This run uses the ASAP7 PDK with modified .lib files. The gates' delay, capacitance and power values were changed, so the results differ from those of the original ASAP7. The other PDK files (.lef, .gds, wire RC) are unchanged.

**config.mk**
```make
export PLATFORM = asap7
export DESIGN_NAME = ray_dispatcher
export DESIGN_NICKNAME = d
export VERILOG_FILES = /design/src/rtl/ray_dispatcher_pkg.sv /design/src/rtl/ray_dispatcher_raster_counter.sv /design/src/rtl/ray_dispatcher.sv
export SDC_FILE = /design/constraint.sdc
export NUM_CORES = 1
export LEC_CHECK = 0
export ABC_AREA = 1
export BC_NLDM_LIB_FILES = /design/modified/asap7sc7p5t_AO_RVT_FF_nldm_211120.lib /design/modified/asap7sc7p5t_INVBUF_RVT_FF_nldm_220122.lib /design/modified/asap7sc7p5t_OA_RVT_FF_nldm_211120.lib /design/modified/asap7sc7p5t_SIMPLE_RVT_FF_nldm_211120.lib /design/modified/asap7sc7p5t_SEQ_RVT_FF_nldm_220123.lib
export BUFFER_PORTS_ARGS = -buffer_cell BUFx2_ASAP7_75t_R
export CORE_AREA = 2 2 21.5 21.7
export CORNER = BC
export DETAILED_ROUTE_END_ITERATION = 8
export DIE_AREA = 0 0 23.5 23.7
export GPL_TIMING_DRIVEN = 0
export PLACE_DENSITY = 0.55
export RECOVER_POWER = 25
export SLEW_MARGIN = 25
export SYNTH_ARGS = -nofsm -noshare
export SYNTH_HDL_FRONTEND = slang
export SYNTH_HIERARCHICAL = 1
export SYNTH_MINIMUM_KEEP_SIZE = 0
export SYNTH_SLANG_ARGS = --single-unit
```
**constraint.sdc**
```tcl
# times in ps, capacitances in fF
create_clock -name clk -period 910 [get_ports clk]
set_input_delay 45.5 -clock clk [delete_from_list [all_inputs] [get_ports clk]]
set_output_delay 45.5 -clock clk [all_outputs]
set_load 5 [all_outputs]
```
**src/rtl/ray_dispatcher_pkg.sv**
```systemverilog
// ray_dispatcher_pkg
// Shared defaults, state encoding and record types for the camera ray
// dispatcher and its raster counters.
//   DEF_*        default parameter values for the dispatcher
//   ray_dir_t    one {x, y, z} direction at the default word width
//   pixel_ray_t  a returned direction tagged with its pixel coordinates
//   disp_state_t dispatcher FSM states
//   cnt_bits()   register width needed to hold 0..max_val
package ray_dispatcher_pkg;

  localparam int DEF_WIDTH        = 32;
  localparam int DEF_Q_BITS       = 16;
  localparam int DEF_IMG_W        = 64;
  localparam int DEF_IMG_H        = 64;
  localparam int DEF_FOCAL        = 64;
  localparam int DEF_MAX_INFLIGHT = 32;

  typedef struct packed {
    logic signed [DEF_WIDTH-1:0] x;
    logic signed [DEF_WIDTH-1:0] y;
    logic signed [DEF_WIDTH-1:0] z;
  } ray_dir_t;

  typedef struct packed {
    ray_dir_t                       dir;
    logic [$clog2(DEF_IMG_W)-1:0]   px;
    logic [$clog2(DEF_IMG_H)-1:0]   py;
    logic                           last;
  } pixel_ray_t;

  typedef enum logic [1:0] {
    ST_IDLE  = 2'd0,
    ST_ISSUE = 2'd1,
    ST_DRAIN = 2'd2,
    ST_DONE  = 2'd3
  } disp_state_t;

  function automatic int cnt_bits(input int max_val);
    int b;
    b = $clog2(max_val + 1);
    return (b < 1) ? 1 : b;
  endfunction

endpackage

```
**src/rtl/ray_dispatcher_raster_counter.sv**
```systemverilog
// raster_counter
// Pixel position counter walking a COLS x ROWS grid in raster order.
//   clk, reset  clock and synchronous active-high reset
//   clear       restart at (0,0)
//   enable      consume the current pixel and advance one position
//   px, py      current pixel (registered)
//   last        current pixel is (COLS-1, ROWS-1)
// clear and enable together mean the origin pixel is consumed in the same
// cycle, so the counter lands on the second pixel.
module raster_counter #(
  parameter int COLS = 64,
  parameter int ROWS = 64
) (
  input  logic                    clk,
  input  logic                    reset,
  input  logic                    clear,
  input  logic                    enable,
  output logic [$clog2(COLS)-1:0] px,
  output logic [$clog2(ROWS)-1:0] py,
  output logic                    last
);

  localparam int CW = $clog2(COLS);
  localparam int RW = $clog2(ROWS);
  localparam logic [CW-1:0] PX_MAX = CW'(COLS - 1);
  localparam logic [RW-1:0] PY_MAX = RW'(ROWS - 1);

  logic [CW-1:0] px_base;
  logic [RW-1:0] py_base;

  assign px_base = clear ? '0 : px;
  assign py_base = clear ? '0 : py;
  assign last    = (px == PX_MAX) && (py == PY_MAX);

  always_ff @(posedge clk) begin
    if (reset) begin
      px <= '0;
      py <= '0;
    end else if (enable) begin
      if (px_base == PX_MAX) begin
        px <= '0;
        py <= (py_base == PY_MAX) ? '0 : py_base + 1'b1;
      end else begin
        px <= px_base + 1'b1;
        py <= py_base;
      end
    end else if (clear) begin
      px <= '0;
      py <= '0;
    end
  end

endmodule

```
**src/rtl/ray_dispatcher.sv**
```systemverilog
// ray_dispatcher
// Scans an IMG_W x IMG_H grid in raster order, issues one pinhole-camera
// direction per pixel to the normalizer under a credit limit, and re-tags
// the in-order normalized results with their pixel coordinates.
//   clk, reset             clock and synchronous active-high reset
//   frame_start            begin a frame (only honoured in IDLE)
//   busy, frame_done       frame in progress / one-cycle completion pulse
//   norm_start, norm_dir   issue strobe and {x,y,z} direction to normalizer
//   norm_valid, norm_dir_in  normalizer result strobe and {x,y,z} data
//   ray_valid, ray_dir, ray_px, ray_py, ray_last  tagged result to consumer
//   err_unexpected         sticky: a result arrived with nothing in flight
// Directions are packed {x, y, z} with x in the most significant word.
//
// state | meaning
// IDLE  | waiting for frame_start; the accepting cycle issues pixel (0,0)
// ISSUE | issuing one pixel per cycle while credits remain
// DRAIN | all pixels issued, waiting for the remaining results
// DONE  | frame_done pulse, back to IDLE next cycle
module ray_dispatcher
  import ray_dispatcher_pkg::*;
#(
  parameter int WIDTH        = DEF_WIDTH,
  parameter int Q_BITS       = DEF_Q_BITS,
  parameter int IMG_W        = DEF_IMG_W,
  parameter int IMG_H        = DEF_IMG_H,
  parameter int FOCAL        = DEF_FOCAL,
  parameter int MAX_INFLIGHT = DEF_MAX_INFLIGHT
) (
  input  logic                     clk,
  input  logic                     reset,
  input  logic                     frame_start,
  output logic                     busy,
  output logic                     frame_done,
  output logic                     norm_start,
  output logic [3*WIDTH-1:0]       norm_dir,
  input  logic                     norm_valid,
  input  logic [3*WIDTH-1:0]       norm_dir_in,
  output logic                     ray_valid,
  output logic [3*WIDTH-1:0]       ray_dir,
  output logic [$clog2(IMG_W)-1:0] ray_px,
  output logic [$clog2(IMG_H)-1:0] ray_py,
  output logic                     ray_last,
  output logic                     err_unexpected
);

  localparam int PXW = $clog2(IMG_W);
  localparam int PYW = $clog2(IMG_H);
  localparam int IFW = cnt_bits(MAX_INFLIGHT);

  localparam logic [IFW-1:0]          MAX_IF  = IFW'(MAX_INFLIGHT);
  localparam logic signed [WIDTH-1:0] ONE_S   = WIDTH'(1);
  localparam logic signed [WIDTH-1:0] IMG_W_S = WIDTH'(IMG_W);
  localparam logic signed [WIDTH-1:0] IMG_H_S = WIDTH'(IMG_H);
  localparam logic signed [WIDTH-1:0] FOCAL_S = WIDTH'(FOCAL);
  localparam logic signed [WIDTH-1:0] DIR_Z   = -(FOCAL_S <<< Q_BITS);

  disp_state_t state;
  logic [IFW-1:0] inflight;
  logic           ret_done;

  logic           accept;
  logic           issue_fire;
  logic           ret_fire;
  logic           stray;

  logic [PXW-1:0] iss_px;
  logic [PYW-1:0] iss_py;
  logic           iss_last;
  logic [PXW-1:0] ret_px;
  logic [PYW-1:0] ret_py;
  logic           ret_last;
  logic [PXW-1:0] sel_px;
  logic [PYW-1:0] sel_py;

  logic signed [WIDTH-1:0] px_w;
  logic signed [WIDTH-1:0] py_w;
  logic signed [WIDTH-1:0] dir_x;
  logic signed [WIDTH-1:0] dir_y;

  // The accepting cycle already issues the origin pixel, so norm_start and
  // busy rise together one cycle after frame_start.
  assign accept     = (state == ST_IDLE) && frame_start;
  // Credit check looks only at the registered count; a same-cycle return
  // does not free a slot until the next cycle.
  assign issue_fire = accept || ((state == ST_ISSUE) && (inflight < MAX_IF));
  assign ret_fire   = norm_valid && (inflight != '0);
  assign stray      = norm_valid && (inflight == '0);

  raster_counter #(
    .COLS (IMG_W),
    .ROWS (IMG_H)
  ) u_issue_ctr (
    .clk    (clk),
    .reset  (reset),
    .clear  (accept),
    .enable (issue_fire),
    .px     (iss_px),
    .py     (iss_py),
    .last   (iss_last)
  );

  raster_counter #(
    .COLS (IMG_W),
    .ROWS (IMG_H)
  ) u_ret_ctr (
    .clk    (clk),
    .reset  (reset),
    .clear  (accept),
    .enable (ret_fire),
    .px     (ret_px),
    .py     (ret_py),
    .last   (ret_last)
  );

  assign sel_px = accept ? '0 : iss_px;
  assign sel_py = accept ? '0 : iss_py;
  assign px_w   = WIDTH'(sel_px);
  assign py_w   = WIDTH'(sel_py);

  // Pixel-centre offsets in half-pixel units, scaled by 2^(Q_BITS-1).
  assign dir_x = ((px_w <<< 1) + ONE_S - IMG_W_S) <<< (Q_BITS - 1);
  assign dir_y = (IMG_H_S - ONE_S - (py_w <<< 1)) <<< (Q_BITS - 1);

  always_ff @(posedge clk) begin
    if (reset) begin
      state          <= ST_IDLE;
      busy           <= 1'b0;
      frame_done     <= 1'b0;
      norm_start     <= 1'b0;
      norm_dir       <= '0;
      ray_valid      <= 1'b0;
      ray_dir        <= '0;
      ray_px         <= '0;
      ray_py         <= '0;
      ray_last       <= 1'b0;
      err_unexpected <= 1'b0;
      inflight       <= '0;
      ret_done       <= 1'b0;
    end else begin
      norm_start <= issue_fire;
      if (issue_fire) begin
        norm_dir <= {dir_x, dir_y, DIR_Z};
      end

      ray_valid <= ret_fire;
      ray_last  <= ret_fire && ret_last;
      if (ret_fire) begin
        ray_dir <= norm_dir_in;
        ray_px  <= ret_px;
        ray_py  <= ret_py;
      end

      if (stray) begin
        err_unexpected <= 1'b1;
      end

      if (accept) begin
        inflight <= IFW'(1);
      end else if (issue_fire && !ret_fire) begin
        inflight <= inflight + 1'b1;
      end else if (!issue_fire && ret_fire) begin
        inflight <= inflight - 1'b1;
      end

      if (accept) begin
        ret_done <= 1'b0;
      end else if (ret_fire && ret_last) begin
        ret_done <= 1'b1;
      end

      frame_done <= 1'b0;

      case (state)
        ST_IDLE: begin
          if (frame_start) begin
            state <= ST_ISSUE;
            busy  <= 1'b1;
          end
        end
        ST_ISSUE: begin
          if (issue_fire && iss_last) begin
            state <= ST_DRAIN;
          end
        end
        ST_DRAIN: begin
          if ((inflight == '0) && ret_done) begin
            state      <= ST_DONE;
            busy       <= 1'b0;
            frame_done <= 1'b1;
          end
        end
        ST_DONE: begin
          state <= ST_IDLE;
        end
        default: begin
          state <= ST_IDLE;
        end
      endcase
    end
  end

endmodule
```
**asap7_excerpts/config.mk**
```make
# Excerpt of asap7/config.mk
# The design's config.mk overrides what is set with ?=.
export DONT_USE_CELLS          = *x1p*_ASAP7* *xp*_ASAP7*
export DONT_USE_CELLS          += SDF* ICG*
export IO_PLACER_H             ?= M4
export IO_PLACER_V             ?= M5
export PLACE_DENSITY ?= 0.60
export MIN_ROUTING_LAYER       ?= M2
export MIN_CLK_ROUTING_LAYER   ?= M4
export MAX_ROUTING_LAYER       ?= M7
```
**asap7_excerpts/tech.lef**
```lef
# Excerpt of asap7/lef/asap7_tech_1x_201209.lef
LAYER M2
  TYPE ROUTING ;
  DIRECTION HORIZONTAL ;
  WIDTH 0.018 ;
  PITCH 0.045 0.036 ;
END M2
LAYER M3
  TYPE ROUTING ;
  DIRECTION VERTICAL ;
  PITCH 0.036 ;
  WIDTH 0.018 ;
END M3
LAYER M4
  TYPE ROUTING ;
  DIRECTION HORIZONTAL ;
  PITCH 0.048 ;
  WIDTH 0.024 ;
END M4
LAYER M5
  TYPE ROUTING ;
  DIRECTION VERTICAL ;
  PITCH 0.048 ;
  WIDTH 0.024 ;
END M5
LAYER M6
  TYPE ROUTING ;
  DIRECTION HORIZONTAL ;
  PITCH 0.064 ;
  WIDTH 0.032 ;
END M6
LAYER M7
  TYPE ROUTING ;
  DIRECTION VERTICAL ;
  PITCH 0.064 ;
  WIDTH 0.032 ;
  TYPE ROUTING ;
  DIRECTION VERTICAL ;
END M7
# Excerpt of asap7/lef/asap7sc7p5t_28_R_1x_220121a.lef
SITE asap7sc7p5t
  CLASS CORE ;
  SIZE 0.054 BY 0.270 ;
END asap7sc7p5t
```
**asap7_excerpts/setRC.tcl**
```tcl
# Excerpt of asap7/setRC.tcl
# Resistance in kohm and capacitance in fF, per um of wire. Final timing uses extracted values instead.
set_layer_rc -layer M2 -resistance 4.62311E-02 -capacitance 1.84542E-01
set_layer_rc -layer M3 -resistance 3.63251E-02 -capacitance 1.53955E-01
set_layer_rc -layer M4 -resistance 2.03083E-02 -capacitance 1.89434E-01
set_layer_rc -layer M5 -resistance 1.93005E-02 -capacitance 1.71593E-01
set_layer_rc -layer M6 -resistance 1.18619E-02 -capacitance 1.76146E-01
set_layer_rc -layer M7 -resistance 1.25311E-02 -capacitance 1.47030E-01
set_wire_rc -signal -resistance 3.23151E-02 -capacitance 1.73323E-01
set_wire_rc -clock -resistance 5.13971E-02 -capacitance 1.44549E-01
```
**asap7_excerpts/modified/cells.lib**
```liberty
/* modified .lib (not the original values) */
/* An excerpt, not the whole library; the values are the modified ones that the flow read. It holds,
   for a selection of cell families, the type with the most total area after synthesis (run 1). It
   also covers part of the worst setup path after layout (run 1). Delay tables are given for some
   arcs of that path, cut to the rows and columns near its slews and loads. Of an arc's conditions,
   only those that set its delay on the path are kept. The other tables are samples, cut to their
   first index points. Units and nominal conditions, the same in each file, are given once. Other
   cells, attributes and tables are omitted. */
/* /design/modified/asap7sc7p5t_AO_RVT_FF_nldm_211120.lib (modified) */
library (asap7sc7p5t_AO_RVT_FF_nldm_211120) {
  delay_model : table_lookup;
  capacitive_load_unit (1,ff);
  leakage_power_unit : "1pW";
  time_unit : "1ps";
  voltage_unit : "1V";
  input_threshold_pct_fall : 50;
  input_threshold_pct_rise : 50;
  nom_voltage : 0.77;
  output_threshold_pct_fall : 50;
  output_threshold_pct_rise : 50;
  slew_lower_threshold_pct_fall : 10;
  slew_lower_threshold_pct_rise : 10;
  slew_upper_threshold_pct_fall : 90;
  slew_upper_threshold_pct_rise : 90;
  lu_table_template (delay_template_7x7_x1) {
    variable_1 : input_net_transition;
    variable_2 : total_output_net_capacitance;
  }
  cell (AO21x1_ASAP7_75t_R) {
    area : 0.08748;
    leakage_power () {
      value : 59.0509;
    }
    pin (Y) {
      direction : output;
      function : "(A1 * A2) + (B)";
      max_capacitance : 46.08;
    }
    pin (A1) {
      direction : input;
      capacitance : 0.570407;
      rise_capacitance : 0.570407;
      fall_capacitance : 0.562669;
    }
    pin (A2) {
      direction : input;
      capacitance : 0.583439;
      rise_capacitance : 0.583439;
      fall_capacitance : 0.583281;
    }
    pin (B) {
      direction : input;
      capacitance : 0.583706;
      rise_capacitance : 0.576673;
      fall_capacitance : 0.583706;
    }
  }
  cell (AOI21x1_ASAP7_75t_R) {
    area : 0.11664;
    pin (Y) {
      direction : output;
      function : "(!A1 * !B) + (!A2 * !B)";
      max_capacitance : 23.04;
      timing () {
        related_pin : "B";
        timing_sense : negative_unate;
        timing_type : combinational;
        when : "(A1 * !A2)";
        cell_rise (delay_template_7x7_x1) {
          index_1 ("40, 80");
          index_2 ("0.72, 1.44");
          values ( \
            "17.8762, 21.7415", \
            "23.2154, 28.0934" \
          );
        }
      }
    }
    pin (A1) {
      direction : input;
      capacitance : 1.14061;
      rise_capacitance : 1.12542;
      fall_capacitance : 1.14061;
    }
    pin (A2) {
      direction : input;
      capacitance : 1.00259;
      rise_capacitance : 1.00173;
      fall_capacitance : 1.00259;
    }
    pin (B) {
      direction : input;
      capacitance : 1.14229;
      rise_capacitance : 1.14229;
      fall_capacitance : 1.14;
    }
  }
}
/* /design/modified/asap7sc7p5t_INVBUF_RVT_FF_nldm_220122.lib (modified) */
library (asap7sc7p5t_INVBUF_RVT_FF_nldm_211120) {
  lu_table_template (delay_template_7x7_x1) {
    variable_1 : input_net_transition;
    variable_2 : total_output_net_capacitance;
  }
  power_lut_template (power_template_7x7_x1) {
    variable_1 : input_transition_time;
    variable_2 : total_output_net_capacitance;
  }
  cell (BUFx2_ASAP7_75t_R) {
    area : 0.0729;
    leakage_power () {
      value : 41.7497;
    }
    pin (Y) {
      direction : output;
      function : "A";
      max_capacitance : 92.16;
      timing () {
        related_pin : "A";
        timing_sense : positive_unate;
        timing_type : combinational;
        cell_rise (delay_template_7x7_x1) {
          index_1 ("5, 10, 20");
          index_2 ("1.44, 2.88, 5.76");
          values ( \
            "12.5763, 14.8429, 18.862", \
            "14.0875, 16.3483, 20.3698", \
            "16.7655, 19.0122, 23.0235" \
          );
        }
      }
      internal_power () {
        related_pin : "A";
        rise_power (power_template_7x7_x1) {
          index_1 ("5, 10");
          index_2 ("1.44, 2.88, 5.76");
          values ( \
            "0.193764, 0.202607, 0.211992", \
            "0.187964, 0.195664, 0.204598" \
          );
        }
      }
    }
    pin (A) {
      direction : input;
      capacitance : 0.600124;
      rise_capacitance : 0.600124;
      fall_capacitance : 0.599774;
    }
  }
  cell (INVx1_ASAP7_75t_R) {
    area : 0.04374;
    leakage_power () {
      value : 16.9604;
    }
    pin (Y) {
      direction : output;
      function : "!A";
      max_capacitance : 46.08;
      timing () {
        related_pin : "A";
        timing_sense : negative_unate;
        timing_type : combinational;
        cell_rise (delay_template_7x7_x1) {
          index_1 ("5, 10");
          index_2 ("0.72, 1.44, 2.88");
          values ( \
            "4.58177, 6.32393, 9.73535", \
            "5.88563, 7.80744, 11.2035" \
          );
        }
      }
    }
    pin (A) {
      direction : input;
      capacitance : 0.64953;
      rise_capacitance : 0.649494;
      fall_capacitance : 0.64953;
    }
  }
}
/* /design/modified/asap7sc7p5t_OA_RVT_FF_nldm_211120.lib (modified) */
library (asap7sc7p5t_OA_RVT_FF_nldm_211120) {
  lu_table_template (delay_template_7x7_x1) {
    variable_1 : input_net_transition;
    variable_2 : total_output_net_capacitance;
  }
  power_lut_template (power_template_7x7_x1) {
    variable_1 : input_transition_time;
    variable_2 : total_output_net_capacitance;
  }
  cell (OA21x2_ASAP7_75t_R) {
    area : 0.10206;
    leakage_power () {
      value : 69.8519;
    }
    pin (Y) {
      direction : output;
      function : "(A1 * B) + (A2 * B)";
      max_capacitance : 92.16;
      timing () {
        related_pin : "A1";
        timing_sense : positive_unate;
        timing_type : combinational;
        cell_rise (delay_template_7x7_x1) {
          index_1 ("5, 10, 20");
          index_2 ("1.44, 2.88");
          values ( \
            "20.3563, 23.65", \
            "22.2584, 25.5528", \
            "25.9053, 29.1657" \
          );
        }
      }
      internal_power () {
        related_pin : "B";
        when : "(!A1 * A2)";
        rise_power (power_template_7x7_x1) {
          index_1 ("5, 10, 20");
          index_2 ("1.44, 2.88");
          values ( \
            "0.174669, 0.182752", \
            "0.169923, 0.17747", \
            "0.166097, 0.171497" \
          );
        }
      }
    }
    pin (A1) {
      direction : input;
      capacitance : 0.445217;
      rise_capacitance : 0.439286;
      fall_capacitance : 0.445217;
    }
    pin (A2) {
      direction : input;
      capacitance : 0.466913;
      rise_capacitance : 0.466913;
      fall_capacitance : 0.466863;
    }
    pin (B) {
      direction : input;
      capacitance : 0.458151;
      rise_capacitance : 0.458151;
      fall_capacitance : 0.453061;
    }
  }
}
/* /design/modified/asap7sc7p5t_SIMPLE_RVT_FF_nldm_211120.lib (modified) */
library (asap7sc7p5t_SIMPLE_RVT_FF_nldm_250407) {
  lu_table_template (delay_template_7x7) {
    variable_1 : input_net_transition;
    variable_2 : total_output_net_capacitance;
  }
  cell (AND2x2_ASAP7_75t_R) {
    area : 0.08748;
    cell_leakage_power : 60.3171;
    leakage_power () {
      value : 60.3171;
    }
    pin (Y) {
      direction : output;
      function : "(A * B)";
      max_capacitance : 92.16;
      timing () {
        related_pin : "A";
        timing_sense : positive_unate;
        timing_type : combinational;
        cell_rise (delay_template_7x7) {
          index_1 ("5, 10, 20");
          index_2 ("1.44, 2.88, 5.76");
          values ( \
            "15.8326, 18.5436, 23.2201", \
            "16.8894, 19.5978, 24.2681", \
            "18.7754, 21.4982, 26.1823" \
          );
        }
      }
    }
    pin (A) {
      direction : input;
      capacitance : 0.542906;
      rise_capacitance : 0.542906;
      fall_capacitance : 0.532067;
    }
    pin (B) {
      direction : input;
      capacitance : 0.553931;
      rise_capacitance : 0.553093;
      fall_capacitance : 0.553931;
    }
  }
  cell (FAx1_ASAP7_75t_R) {
    area : 0.20412;
    cell_leakage_power : 78.5322;
    leakage_power () {
      value : 78.5322;
    }
    pin (CON) {
      direction : output;
      function : "(!A * !B) + (!A * !CI) + (!B * !CI)";
      max_capacitance : 46.08;
      timing () {
        related_pin : "CI";
        timing_sense : negative_unate;
        timing_type : combinational;
        when : "(A * !B)";
        cell_fall (delay_template_7x7) {
          index_1 ("20, 40, 80");
          index_2 ("1.44, 2.88, 5.76");
          values ( \
            "29.0543, 38.4645, 57.023", \
            "36.7746, 47.8354, 66.6939", \
            "46.4957, 61.0727, 84.6313" \
          );
        }
      }
    }
    pin (SN) {
      direction : output;
      function : "(A * B * !CI) + (A * !B * CI) + (!A * B * CI) + (!A * !B * !CI)";
      max_capacitance : 46.08;
    }
    pin (A) {
      direction : input;
      capacitance : 1.87982;
      rise_capacitance : 1.87982;
      fall_capacitance : 1.87809;
    }
    pin (B) {
      direction : input;
      capacitance : 2.06262;
      rise_capacitance : 2.05961;
      fall_capacitance : 2.06262;
    }
    pin (CI) {
      direction : input;
      capacitance : 1.51919;
      rise_capacitance : 1.51712;
      fall_capacitance : 1.51919;
    }
  }
  cell (NAND2x1_ASAP7_75t_R) {
    area : 0.08748;
    cell_leakage_power : 59.1485;
    leakage_power () {
      value : 59.1485;
    }
    pin (Y) {
      direction : output;
      function : "(!A) + (!B)";
      max_capacitance : 46.08;
      timing () {
        related_pin : "A";
        timing_sense : negative_unate;
        timing_type : combinational;
        cell_fall (delay_template_7x7) {
          index_1 ("20, 40");
          index_2 ("0.72, 1.44");
          values ( \
            "8.77604, 10.9851", \
            "10.2858, 13.1" \
          );
        }
      }
    }
    pin (A) {
      direction : input;
      capacitance : 0.863184;
      rise_capacitance : 0.863184;
      fall_capacitance : 0.836248;
    }
    pin (B) {
      direction : input;
      capacitance : 0.86444;
      rise_capacitance : 0.863152;
      fall_capacitance : 0.86444;
    }
  }
  cell (NAND3x1_ASAP7_75t_R) {
    area : 0.16038;
    pin (Y) {
      direction : output;
      function : "(!A) + (!B) + (!C)";
      max_capacitance : 46.08;
      timing () {
        related_pin : "A";
        timing_sense : negative_unate;
        timing_type : combinational;
        cell_rise (delay_template_7x7) {
          index_1 ("20, 40");
          index_2 ("0.72, 1.44");
          values ( \
            "12.8707, 15.9469", \
            "16.9925, 20.9788" \
          );
        }
      }
    }
    pin (A) {
      direction : input;
      capacitance : 1.13654;
      rise_capacitance : 1.13302;
      fall_capacitance : 1.13654;
    }
    pin (B) {
      direction : input;
      capacitance : 1.10557;
      rise_capacitance : 1.10557;
      fall_capacitance : 1.06966;
    }
    pin (C) {
      direction : input;
      capacitance : 1.06673;
      rise_capacitance : 1.06673;
      fall_capacitance : 1.02697;
    }
  }
  cell (NOR2x1_ASAP7_75t_R) {
    area : 0.08748;
    cell_leakage_power : 39.9094;
    leakage_power () {
      value : 39.9094;
    }
    pin (Y) {
      direction : output;
      function : "(!A * !B)";
      max_capacitance : 46.08;
      timing () {
        related_pin : "A";
        timing_sense : negative_unate;
        timing_type : combinational;
        cell_rise (delay_template_7x7) {
          index_1 ("5, 10");
          index_2 ("0.72, 1.44, 2.88");
          values ( \
            "9.6102, 12.2858, 17.519", \
            "11.3364, 14.0974, 19.3568" \
          );
        }
      }
    }
    pin (A) {
      direction : input;
      capacitance : 1.02407;
      rise_capacitance : 0.989585;
      fall_capacitance : 1.02407;
    }
    pin (B) {
      direction : input;
      capacitance : 1.03794;
      rise_capacitance : 1.03794;
      fall_capacitance : 1.0361;
    }
  }
  cell (OR4x1_ASAP7_75t_R) {
    area : 0.10206;
    cell_leakage_power : 58.0466;
    leakage_power () {
      value : 58.0466;
    }
    pin (Y) {
      direction : output;
      function : "(A) + (B) + (C) + (D)";
      max_capacitance : 46.08;
      timing () {
        related_pin : "A";
        timing_sense : positive_unate;
        timing_type : combinational;
        cell_rise (delay_template_7x7) {
          index_1 ("5, 10");
          index_2 ("0.72, 1.44");
          values ( \
            "12.5864, 15.1851", \
            "14.3848, 16.9866" \
          );
        }
      }
    }
    pin (A) {
      direction : input;
      capacitance : 0.571529;
      rise_capacitance : 0.571529;
      fall_capacitance : 0.570181;
    }
    pin (B) {
      direction : input;
      capacitance : 0.533871;
      rise_capacitance : 0.523865;
      fall_capacitance : 0.533871;
    }
    pin (C) {
      direction : input;
      capacitance : 0.532731;
      rise_capacitance : 0.521709;
      fall_capacitance : 0.532731;
    }
    pin (D) {
      direction : input;
      capacitance : 0.548485;
      rise_capacitance : 0.536503;
      fall_capacitance : 0.548485;
    }
  }
  cell (TIELOx1_ASAP7_75t_R) {
    area : 0.04374;
    cell_leakage_power : 0.872046;
    leakage_power () {
      value : 0.872046;
    }
    pin (L) {
      direction : output;
      function : "0";
    }
  }
  cell (XOR2x2_ASAP7_75t_R) {
    area : 0.16038;
    cell_leakage_power : 108.827;
    leakage_power () {
      value : 108.827;
    }
    pin (Y) {
      direction : output;
      function : "(A * !B) + (!A * B)";
      max_capacitance : 92.16;
      timing () {
        related_pin : "A";
        timing_sense : non_unate;
        timing_type : combinational;
        cell_rise (delay_template_7x7) {
          index_1 ("5, 10, 20");
          index_2 ("1.44, 2.88, 5.76");
          values ( \
            "30.0428, 33.4051, 39.1287", \
            "31.9511, 35.3188, 41.0413", \
            "35.27, 38.6405, 44.3666" \
          );
        }
      }
    }
    pin (A) {
      direction : input;
      capacitance : 1.08545;
      rise_capacitance : 1.0014;
      fall_capacitance : 1.08545;
    }
    pin (B) {
      direction : input;
      capacitance : 1.1791;
      rise_capacitance : 1.1791;
      fall_capacitance : 1.17197;
    }
  }
}
/* /design/modified/asap7sc7p5t_SEQ_RVT_FF_nldm_220123.lib (modified) */
library (asap7sc7p5t_SEQ_RVT_FF_nldm_220123) {
  lu_table_template (delay_template_7x7) {
    variable_1 : input_net_transition;
    variable_2 : total_output_net_capacitance;
  }
  power_lut_template (passive_power_template_7x1) {
    variable_1 : input_transition_time;
  }
  cell (DFFHQNx1_ASAP7_75t_R) {
    area : 0.2916;
    leakage_power () {
      value : 125.079;
    }
    pin (QN) {
      direction : output;
      function : "IQN";
      max_capacitance : 46.08;
      timing () {
        related_pin : "CLK";
        timing_sense : non_unate;
        timing_type : rising_edge;
        cell_fall (delay_template_7x7) {
          index_1 ("5, 10, 20, 40");
          index_2 ("1.44, 2.88, 5.76, 11.52");
          values ( \
            "50.4625, 58.6074, 71.1, 91.9364", \
            "52.6171, 60.7639, 73.2551, 94.0708", \
            "56.4467, 64.5849, 77.0802, 97.9386", \
            "61.9756, 70.112, 82.607, 103.451" \
          );
        }
      }
    }
    pin (CLK) {
      direction : input;
      capacitance : 0.490689;
      rise_capacitance : 0.486402;
      fall_capacitance : 0.490689;
      internal_power () {
        when : "(!D * !QN)";
        fall_power (passive_power_template_7x1) {
          index_1 ("5, 10, 20");
          values ( \
            "0.554753, 0.550275, 0.54629" \
          );
        }
      }
    }
    pin (D) {
      direction : input;
      capacitance : 0.584069;
      rise_capacitance : 0.584069;
      fall_capacitance : 0.582101;
    }
    ff (IQN,IQNN) {
      clocked_on : "CLK";
      next_state : "!D";
    }
  }
}
```
# results with the modified .lib
### Cells and area after synthesis (run 1), for the excerpt's cell types

Instances and area
* DFFHQNx1: number 160, area of all instances 46.656 sq um
* OA21x2: number 228, area of all instances 23.270 sq um
* BUFx2: number 124, area of all instances 9.040 sq um
* INVx1: number 189, area of all instances 8.267 sq um
* NAND2x1: number 47, area of all instances 4.112 sq um
* AO21x1: number 33, area of all instances 2.887 sq um
* AOI21x1: number 23, area of all instances 2.683 sq um
* NOR2x1: number 19, area of all instances 1.662 sq um
* NAND3x1: number 8, area of all instances 1.283 sq um
* AND2x2: number 11, area of all instances 0.962 sq um
* XOR2x2: number 4, area of all instances 0.642 sq um
* OR4x1: number 6, area of all instances 0.612 sq um
* FAx1: number 1, area of all instances 0.204 sq um
* TIELOx1: number 1, area of all instances 0.044 sq um
* types not in the excerpt (17): number 82, area of all instances 10.264 sq um
* total: number 936, area of all instances 112.587 sq um

### Slew, load and delay along the final worst setup path (run 1)

Loads are pin plus wire capacitance. Wire resistance can move a delay away from a plain table lookup.

* path type: reg2reg
* clock arrival at the launching flip-flop: 61.4 ps

Arcs
* DFFHQNx1: pins CLK to QN, edges rise to fall, wire delay to the input 0.0 ps, input transition 12.4 ps, output load 4.14 fF, arc delay 67.1 ps, output arrival 128.5 ps
* NAND3x1: pins B to Y, edges fall to rise, wire delay to the input 0.3 ps, input transition 44.8 ps, output load 7.35 fF, arc delay 46.4 ps, output arrival 175.2 ps
* NAND2x2: pins B to Y, edges rise to fall, wire delay to the input 0.3 ps, input transition 64.8 ps, output load 13.30 fF, arc delay 36.0 ps, output arrival 211.4 ps
* NAND2x2: pins A to Y, edges fall to rise, wire delay to the input 2.7 ps, input transition 54.2 ps, output load 9.54 fF, arc delay 39.1 ps, output arrival 253.2 ps
* FAx1: pins CI to CON, edges rise to fall, wire delay to the input 1.0 ps, input transition 50.4 ps, output load 2.54 fF, arc delay 48.4 ps, output arrival 302.6 ps
* AOI21x1: pins B to Y, edges fall to rise, wire delay to the input 0.1 ps, input transition 63.6 ps, output load 1.13 fF, arc delay 23.5 ps, output arrival 326.2 ps
* NAND2x1: pins B to Y, edges rise to fall, wire delay to the input 0.1 ps, input transition 27.7 ps, output load 2.38 fF, arc delay 15.6 ps, output arrival 342.0 ps
* NAND3x1: pins A to Y, edges fall to rise, wire delay to the input 0.3 ps, input transition 21.1 ps, output load 1.05 fF, arc delay 14.5 ps, output arrival 356.8 ps
* NAND2x1: pins A to Y, edges rise to fall, wire delay to the input 0.1 ps, input transition 20.8 ps, output load 1.28 fF, arc delay 10.5 ps, output arrival 367.4 ps
* AOI21x1: pins A2 to Y, edges fall to rise, wire delay to the input 0.2 ps, input transition 13.8 ps, output load 0.70 fF, arc delay 11.5 ps, output arrival 379.0 ps

* arrival: 379.1 ps
* required time: 959.5 ps
* setup slack: 580.4 ps

# results with the modified .lib
==> results of run 1 <==
-- state kept, by name, summed over array words and instances (netlist names), 2 cells and up --
register,cells
ray_dir,96
u_ret_ctr/py,6
ray_py,6
state,2
norm_dir,13
u_ret_ctr/px,6
u_issue_ctr/py,6
u_issue_ctr/px,6
inflight,6
ray_px,6
-- synth_stat cells --
| library cell | count | area share |
|---|---|---|
| OAI21x1 | 17 | 0.018 |
| AND3x2 | 4 | 0.0036 |
| NOR2x1 | 19 | 0.015 |
| NAND2x1 | 47 | 0.037 |
| BUFx6f | 3 | 0.0039 |
| INVx8 | 2 | 0.0026 |
| INVx2 | 13 | 0.0067 |
| AOI22x1 | 4 | 0.0052 |
| INVx1 | 189 | 0.073 |
| INVx3 | 2 | 0.0013 |
| NAND2x2 | 8 | 0.010 |
| OA211x2 | 1 | 0.0010 |
| AND2x4 | 2 | 0.0026 |
| BUFx2 | 124 | 0.080 |
| NAND3x2 | 6 | 0.016 |
| AO21x1 | 33 | 0.026 |
| OR4x1 | 6 | 0.0054 |
| AND3x1 | 6 | 0.0047 |
| AOI21x1 | 23 | 0.024 |
| FAx1 | 1 | 0.0018 |
| BUFx4f | 1 | 0.0010 |
| TIELOx1 | 1 | 0.00039 |
| AND2x2 | 11 | 0.0085 |
| DFFHQNx1 | 160 | 0.41 |
| XOR2x2 | 4 | 0.0057 |
| AND5x1 | 1 | 0.0010 |
| XNOR2x1 | 2 | 0.0031 |
| OA21x2 | 228 | 0.21 |
| NOR2x2 | 6 | 0.0078 |
| OR3x1 | 4 | 0.0031 |
| NAND3x1 | 8 | 0.011 |
-- routing by layer --
metal | share of wire | GRT usage | vias to the layer above
M1 | - | - | 3431
M2 | 0.44 | 0.158 | 4298
M3 | 0.37 | 0.102 | 525
M4 | 0.13 | 0.0415 | 147
M5 | 0.058 | 0.0254 | 0
M6 | 0 | 0 | 0
M7 | 0 | 0 | -
-- worst max path at each step --
stage | to | slack [ps] | cells after the start
floorplan | inflight[4] | 612 | 12
global placement | inflight[4] | 583 | 12
detailed placement | inflight[4] | 582 | 12
CTS | inflight[4] | 583 | 11
global route | inflight[4] | 564 | 9
finish | inflight[4] | 580 | 9
-- final cells by class --
class / count / area (sq um) / area share
Tap cell: 144 / 4.20 / 0.0292
Sequential cell: 160 / 46.7 / 0.325
Inverter: 206 / 9.46 / 0.0659
Buffer: 128 / 9.59 / 0.0668
Clock inverter: 10 / 1.47 / 0.0103
Multi-Input combinational cell: 441 / 46.7 / 0.325
Clock buffer: 22 / 4.48 / 0.0312
Tie cell: 52 / 2.27 / 0.0158
Timing Repair Buffer: 257 / 18.7 / 0.130
-- worst reg2reg max path, delay by kind of cell, from the launching register on --
family | cells | stage delay (ps)
flip-flops | 1 | 67
AND/OR/NAND/NOR | 6 | 166
AO/OA/AOI/OAI | 2 | 35
adder cells (fa/ha/maj) | 1 | 49
-- metrics by stage --
step                      total power, uW  cells  setup slack, ps   util
after floorplan                       837    987              612      -
after global placement                986   1387              583  0.364
after detailed placement              986   1387              582  0.364
after CTS                            1230   1420              583  0.380
after global routing                 1260   1420              564  0.380
final                                1210   1420              580  0.380
-- power groups by stage --
stage | sequential [uW] | combinational, uW | clock (uW)
final | 327 | 646 | 238
after global routing | 330 | 682 | 251
after CTS | 328 | 655 | 243
after detailed placement | 335 | 651 | 0
after global placement | 335 | 652 | 0
after floorplan | 333 | 504 | 0
-- timing repair --
item	CTS	global route
setup buffers	0	0
setup endpoints to repair	0	0
hold buffers	1	0
hold endpoints to repair	11	0
-- logic make-up after synthesis --
kind of cell             share of synthesized area
flip-flops                                   0.414
buffers and inverters                        0.169
XOR/XNOR                                   0.00881
AO/OA/AOI/OAI                                0.280
other                                     0.000389
AND/OR/NAND/NOR                              0.125
adder cells (fa/ha/maj)                    0.00181
==> qor.yml, run 1 <==
routing:
  wl_m2_microns: 1350
  totalWireLength_microns: 3090
  drtPass1Iterations: 4
  wl_m4_microns: 416
  drtAntennaViolNets: 0
  vias: 8401
  wl_m3_microns: 1150
  wire_per_inst_microns: 2.18
  viasPerCell: 5.92
  drtIter0Drc: 66
  drc: 0
floorplanning:
  dieArea_sq_um: 557
  ios: 310
  die_h_microns: 23.7
  fp-row-count: 72
  start_util: 0.298
  coreArea_sq_um: 378
  die_w_microns: 23.5
worst_setup_path:
  cp_slowest_cell: "DFFHQNx1"
  end_kind: "flop"
  setup.worst_path.start_class: "flop"
  crit_fanout: 10
  cp.arrival_ps: 379
  r2r-start: "inflight[5]"
  worstPathCellList: "NAND3x1, NAND2x2, NAND2x2, FAx1, AOI21x1, NAND2x1, NAND3x1, NAND2x1, AOI21x1"
  rr_worst_depth: 9
  path_delay_family: "simple AND/OR/NAND/NOR gates"
  cp.required_ps: 959
  critPathLaunch: "inflight[5]"
  critical_path_buf_inv_count: 0
  r2r_end: "inflight[4]"
  reg2reg_slack_ps: 580
  cpPeakStageDelay_ps: 67
  crit_type: "flop to flop"
sta:
  rsz0062_at_grt: "no"
  whs_ps: 3.21
  setup_viol: 0
  fin_crit_ps: 330
  fmax_ghz: 3.03
  clock_skew_ps: 3.86
  maxSlewViolCount: 0
  relSlewSlack: 0.759
  worst_slew_pin_slew_ps: 77.2
  tns_ps: 0
  hold_viol_final: 0
  finalCritPeriodShare: 0.362
layout:
  fillers: 1915
  nets: 1364
  drive_gt1_frac: 0.551
  n_antenna_cell: 0
  final_common_cell: "BUFx2"
  mostFrequentLayoutCells: "BUFx2 (381), OA21x2 (228), INVx1 (189), DFFHQNx1 (160), TIELOx1 (52)"
  design_area_sq_um: 144
  areaGrowthSynthToFinish_pct: 27.5
run_status:
  status: "completed"
clock_network:
  postCtsResizedCells: 0
  cts.path.max_buffers: 2
  cts_tree: "built"
  cts_buffers: 17
  clock_sinks: 160
  clk_latency_ps: 63
  clkSlewWorstSetupHoldPaths_ps: 12
  h-tree-depth: 4
  root_buffer: "BUFx4"
pwr:
  intPower_uw: 667
  pwr-share-comb: 0.533
  max-vdd-ir-drop_mv: 2.14
  power_density_mw_per_mm2: 8440
  clkPwrFrac: 0.197
  p_sw_uw: 544
  p_sw_frac: 0.449
  pwr-share-seq: 0.270
  cellLeakagePower_uw: 0.0568
min_path:
  holdCritPathClass: "input port to flop"
  hp-start: "norm_valid"
  worstHoldPathCells: 3
  min_to: "err_unexpected"
placement:
  place_congestion: 0.548
  hpwl_microns: 2520
  placed_cell_area_sq_um: 138
  port_buffers: 256
grt:
  overflow: 0
  grt_pass1_vias: 7648
  grt.total_usage: 0.0656
  grt_max_degree: 17
  grt_pass1_wl_microns: 4570
flow_run:
  max_cap_violations: 0
yosys:
  netlist_instances: 936
  postSynthAreaPerCell_sq_um: 0.120
  yosys_warnings: 34
  synthesis.area_sq_um: 113
  synth_cell_types: 31
  synth-seq-area-share: 0.414
  synth-seq-cells: 160
Note: power is estimated with default switching activity, not from simulation.
==> run 2: changes to the inputs <==
==> constraint.sdc (replaced) <==
# times in ps, capacitances in fF
create_clock -name clk -period 320 [get_ports clk]
set_input_delay 16 -clock clk [delete_from_list [all_inputs] [get_ports clk]]
set_output_delay 16 -clock clk [all_outputs]
set_load 5 [all_outputs]
# results with the modified .lib
==> run 2 against run 1 <==
Clock power grew to 2.8 times the previous value. Final cell count is 18% higher. Worst setup slack worse by 560 ps. Combinational power grew to 3.0 times the previous value. Die area stayed put. Global-route usage is 0.42 points higher. Critical path type unchanged. Critical endpoint unchanged.
==> qor.yml, run 2 (synthesis results as in run 1) <==
sta:
  worst_slew_pin_slew_ps: 71.8
  whs_ps: 3.44
  clock_skew_ps: 3.66
  fin_crit_ps: 303
  finalCritPeriodShare: 0.947
  maxSlewViolCount: 0
  setup_viol: 0
  worst_slack_ps: 16.8
  fmax_ghz: 3.30
  hold_viol_final: 0
  relSlewSlack: 0.776
  tns_ps: 0
  rsz0062_at_grt: "yes"
clock_network:
  clock_sinks: 160
  root_buffer: "BUFx4"
  cts_buffers: 17
  h-tree-depth: 4
  cts.path.max_buffers: 2
  clkSlewWorstSetupHoldPaths_ps: 14
  cts_tree: "built"
  clk_latency_ps: 63
placement:
  hpwl_microns: 2520
  place_congestion: 0.548
  dp.cells: 1387
  port_buffers: 256
  placed_cell_area_sq_um: 138
  dp_slack_ps: -7.83
worst_setup_path:
  path_delay_family: "simple AND/OR/NAND/NOR gates"
  cp_slowest_cell: "DFFHQNx1"
  crit_type: "flop to flop"
  path_depth: 11
  cp.arrival_ps: 351
  worstPathCellList: "BUFx4f, NAND3x2, NAND2x2, NAND2x2, FAx1, AOI21x1, NAND2x1, INVx1, OAI21x1, NAND2x1, AOI21x1"
  critical_path_buf_inv_count: 2
  end_kind: "flop"
  crit_fanout: 10
  setup.worst_path.start_class: "flop"
  rr_worst_depth: 11
  cp.required_ps: 368
  cpPeakStageDelay_ps: 54
pwr:
  max-vdd-ir-drop_mv: 5.81
  power_density_mw_per_mm2: 22000
  cellLeakagePower_uw: 0.0623
routing:
  wl_m3_microns: 1300
  wl_m2_microns: 1390
  viasPerCell: 5.67
  wl_m4_microns: 448
  drtIter0Drc: 90
  totalWireLength_microns: 3280
  drtAntennaViolNets: 0
  drc: 0
  wire_per_inst_microns: 1.96
  vias: 9475
  drtPass1Iterations: 4
layout:
  design_area_sq_um: 162
  final_common_cell: "BUFx2"
  n_antenna_cell: 0
  areaGrowthSynthToFinish_pct: 44.0
  nets: 1615
  fillers: 1881
  largest_reg_flops: 96
  largest-register: "ray_dir"
  finalNonFillerCells: 1671
  reg_top3: "ray_dir: 96 flops, norm_dir: 13 flops"
  mostFrequentLayoutCells: "BUFx2 (627), OA21x2 (228), INVx1 (189), DFFHQNx1 (158), TIELOx1 (52)"
  drive_gt1_frac: 0.627
floorplanning:
  die_w_microns: 23.5
  coreArea_sq_um: 378
  fp-row-count: 72
  ios: 310
  dieArea_sq_um: 557
  start_util: 0.298
  die_h_microns: 23.7
min_path:
  holdCritPathClass: "input port to flop"
  worstHoldPathCells: 5
grt:
  grt_pass1_vias: 8753
  grt_max_degree: 17
  overflow: 0
  grt_pass1_wl_microns: 4970
  grt.total_usage: 0.0699
flow_run:
  max_cap_violations: 0
run_status:
  status: "completed"
run 2: cell count changes in the layout (fill, tap and decap cells not counted):
cell	before	now
DFFHQNx1	160	158
DFFHQNx2	0	2
NAND3x2	5	6
BUFx2	381	627
NAND3x1	9	8
BUFx3	0	5
run 2: final timing paths:
check | from | endpoint | slack (ps)
min reg2reg | err_unexpected | err_unexpected | 51
min | norm_dir_in[50] | ray_dir[50] | 3
max | state[1] | inflight[4] | 17
max reg2reg | state[1] | inflight[4] | 17
run 2: per-layer routing:
layer | global-route usage | vias to the layer above | part of all wire
M4 | 0.0361 | 133 | 0.14
M3 | 0.118 | 607 | 0.40
M1 | - | 3931 | -
M5 | 0.0213 | 0 | 0.044
M6 | 0 | 0 | 0
M7 | 0 | - | 0
M2 | 0.170 | 4804 | 0.42
run 2: report_power, final:
part / internal, uW / switching (uW)
clock: 355 / 323
combinational: 759 / 1190
sequential: 860 / 72.0
total: 1970 / 1590
run 2: tightest hold or removal path: stages:
cell and delay, ps:
BUFx2 11, BUFx2 12, BUFx2 12, OA21x2 20
OA21x2 14
run 2: cell type report:
| class | count | area, sq um | area share |
|---|---|---|---|
| Buffer | 127 | 9.54 | 0.0588 |
| Clock inverter | 10 | 1.47 | 0.00908 |
| Tap cell | 144 | 4.20 | 0.0259 |
| Multi-Input combinational cell | 441 | 46.8 | 0.289 |
| Tie cell | 52 | 2.27 | 0.0140 |
| Sequential cell | 160 | 46.7 | 0.288 |
| Clock buffer | 22 | 4.48 | 0.0276 |
| Inverter | 206 | 9.46 | 0.0584 |
| Timing Repair Buffer | 509 | 37.2 | 0.229 |
run 2: timing repair:
item	in CTS	in global routing
endpoints found under the setup margin	2	9
hold buffers	247	2
setup buffers	0	4
endpoints found under the hold margin	127	2
pin swaps	1	3
gates resized for setup	1	2
run 2: through the flow:
step | util | power, uW
2_1_floorplan | - | 2380
3_3_place_gp | 0.364 | 2800
3_5_place_dp | 0.364 | 2800
4_1_cts | 0.428 | 3580
5_1_grt | 0.429 | 3710
6_report | 0.429 | 3560
==> run 3: changes to the inputs <==
--- a/config.mk
+++ b/config.mk
@@ -8,12 +8,14 @@
 export ABC_AREA = 1
 export BC_NLDM_LIB_FILES = /design/modified/asap7sc7p5t_AO_RVT_FF_nldm_211120.lib /design/modified/asap7sc7p5t_INVBUF_RVT_FF_nldm_220122.lib /design/modified/asap7sc7p5t_OA_RVT_FF_nldm_211120.lib /design/modified/asap7sc7p5t_SIMPLE_RVT_FF_nldm_211120.lib /design/modified/asap7sc7p5t_SEQ_RVT_FF_nldm_220123.lib
 export BUFFER_PORTS_ARGS = -buffer_cell BUFx2_ASAP7_75t_R
+export CELL_PAD_IN_SITES_DETAIL_PLACEMENT = 1
+export CELL_PAD_IN_SITES_GLOBAL_PLACEMENT = 2
 export CORE_AREA = 2 2 21.5 21.7
 export CORNER = BC
 export DETAILED_ROUTE_END_ITERATION = 8
 export DIE_AREA = 0 0 23.5 23.7
 export GPL_TIMING_DRIVEN = 0
-export PLACE_DENSITY = 0.55
+export PLACE_DENSITY = 0.81
 export RECOVER_POWER = 25
 export SLEW_MARGIN = 25
 export SYNTH_ARGS = -nofsm -noshare
# results with the modified .lib
==> run 3 against run 2 <==
Non-clock buffer count increased by 21. Fmax is 1.8% higher. Worst hold slack improved by 0.57 ps. Sequential power increased by 0.5%. Flip-flop and latch count unchanged. Total power increased by 0.48%. Clock skew increased by 1.4 ps. Critical path depth stayed put. Clock-buffer cell count fell by 1. Register-to-register slack improved by 6 ps. Clock power is 7.8% lower. Utilization grew 0.24 points. Largest cell class is now buffers. Largest power group unchanged.
==> qor.yml, run 3 (synthesis results as in run 1) <==
run_status:
  status: "completed"
routing:
  totalWireLength_microns: 3740
  vias: 9954
  wl_m2_microns: 1430
  wl_m4_microns: 488
  drc: 0
  drtAntennaViolNets: 0
  drtPass1Iterations: 3
  wire_per_inst_microns: 2.21
  drtIter0Drc: 109
  wl_m3_microns: 1640
  viasPerCell: 5.89
layout:
  design_area_sq_um: 163
  drive_gt1_frac: 0.633
  n_antenna_cell: 0
  largest_reg_flops: 96
  mostFrequentLayoutCells: "BUFx2 (642), OA21x2 (228), INVx1 (189), DFFHQNx1 (156), TIELOx1 (52)"
  reg_top3: "ray_dir: 96 flops, norm_dir: 13 flops"
  final_common_cell: "BUFx2"
  finalNonFillerCells: 1691
  nets: 1636
  largest-register: "ray_dir"
  areaGrowthSynthToFinish_pct: 44.8
clock_network:
  cts.path.max_buffers: 2
  cts_buffers: 17
  root_buffer: "BUFx4"
  clk_latency_ps: 65
  clock_sinks: 160
  clkSlewWorstSetupHoldPaths_ps: 13
  cts_tree: "built"
  h-tree-depth: 4
worst_setup_path:
  end_kind: "flop"
  crit_fanout: 6
  cp.arrival_ps: 348
  rr_worst_depth: 11
  crit_type: "flop to flop"
  setup.worst_path.start_class: "flop"
  cp.required_ps: 370
floorplanning:
  die_h_microns: 23.7
  dieArea_sq_um: 557
  coreArea_sq_um: 378
  die_w_microns: 23.5
  ios: 310
  start_util: 0.298
  fp-row-count: 72
grt:
  grt.total_usage: 0.0797
  grt_max_degree: 17
  overflow: 0
  grt_pass1_wl_microns: 5580
  grt_pass1_vias: 9799
sta:
  maxSlewViolCount: 0
  rsz0062_at_grt: "no"
  finalCritPeriodShare: 0.930
  clock_skew_ps: 5.10
  relSlewSlack: 0.795
  fmax_ghz: 3.36
  worst_slew_pin_slew_ps: 65.6
  hold_viol_final: 0
  fin_crit_ps: 298
  setup_viol: 0
pwr:
  cellLeakagePower_uw: 0.0626
  p_sw_frac: 0.451
  pwr-share-comb: 0.563
  p_sw_uw: 1610
  clkPwrFrac: 0.175
  max-vdd-ir-drop_mv: 6.60
  pwr-share-seq: 0.262
  intPower_uw: 1960
  power_density_mw_per_mm2: 21900
placement:
  dp.cells: 1387
  hpwl_microns: 2680
  port_buffers: 256
  place_congestion: 0.544
  placed_cell_area_sq_um: 138
flow_run:
  max_cap_violations: 0
min_path:
  worstHoldPathCells: 5
  holdCritPathClass: "input port to flop"
-- run 3: path summary, 6_finish.rpt --
check,startpoint,to,slack (ps)
worst max-delay path,inflight[4],inflight[4],22
worst min-delay path,norm_dir_in[66],ray_dir[66],4
worst max register to register,inflight[4],inflight[4],22
worst min register to register,err_unexpected,err_unexpected,50
-- run 3: area by class of cell --
| type | count | area [sq um] |
|---|---|---|
| buffer | 127 | 9.54 |
| fill | 2644 | 215 |
| timing repair buffer | 530 | 38.8 |
| sequential | 160 | 46.7 |
| tie | 52 | 2.27 |
| inverter | 206 | 9.46 |
| tap | 144 | 4.20 |
| multi-input combinational | 441 | 46.8 |
| clock inverter | 10 | 1.17 |
| clock buffer | 21 | 4.02 |
-- run 3: worst max-delay path: stages (launching register included) --
cell,delay (ps)
DFFHQNx2,71
NAND2x1,21
INVx1,10
NAND2x1,12
OAI21x1,26
NAND2x2,31
FAx1,41
AOI21x1,22
NAND2x1,14
NAND3x1,13
NAND2x1,10
AOI21x1,11
-- run 3: stage by stage --
stage | setup TNS (ps) | util | power, uW | hold slack [ps] | setup slack, ps
after floorplan | 0 | - | 2380 | 19.6 | 22.3
after global placement | -13.2 | 0.364 | 2810 | 32.1 | -6.60
after detailed placement | -20.4 | 0.364 | 2820 | 32.4 | -8.78
after CTS | 0 | 0.428 | 3550 | 0.00606 | 3.42
after global routing | 0 | 0.431 | 3720 | -0.208 | 8.80
final | 0 | 0.431 | 3580 | 4.02 | 22.3
-- run 3: per-layer routing --
metal,track usage,vias up,share of wire
M7,0,-,0
M6,0,0,0
M5,0.0273,2,0.049
M4,0.0468,181,0.13
M3,0.149,621,0.44
M2,0.168,5179,0.38
M1,-,3971,-
-- run 3: power groups by stage --
stage / sequential [uW] / clock (uW) / combinational (uW)
6_report: 937 / 625 / 2010
5_1_grt: 946 / 660 / 2120
4_1_cts: 934 / 637 / 1980
3_5_place_dp: 955 / 0 / 1860
3_3_place_gp: 953 / 0 / 1860
2_1_floorplan: 946 / 0 / 1430
-- run 3: what timing repair did --
action                                 4_1_cts  5_1_grt
setup endpoints to repair                    3        8
hold buffers                               259        4
resized for setup                            2        3
endpoints found under the hold margin      127        4
pin swaps                                    1        5
setup buffers                                1       10
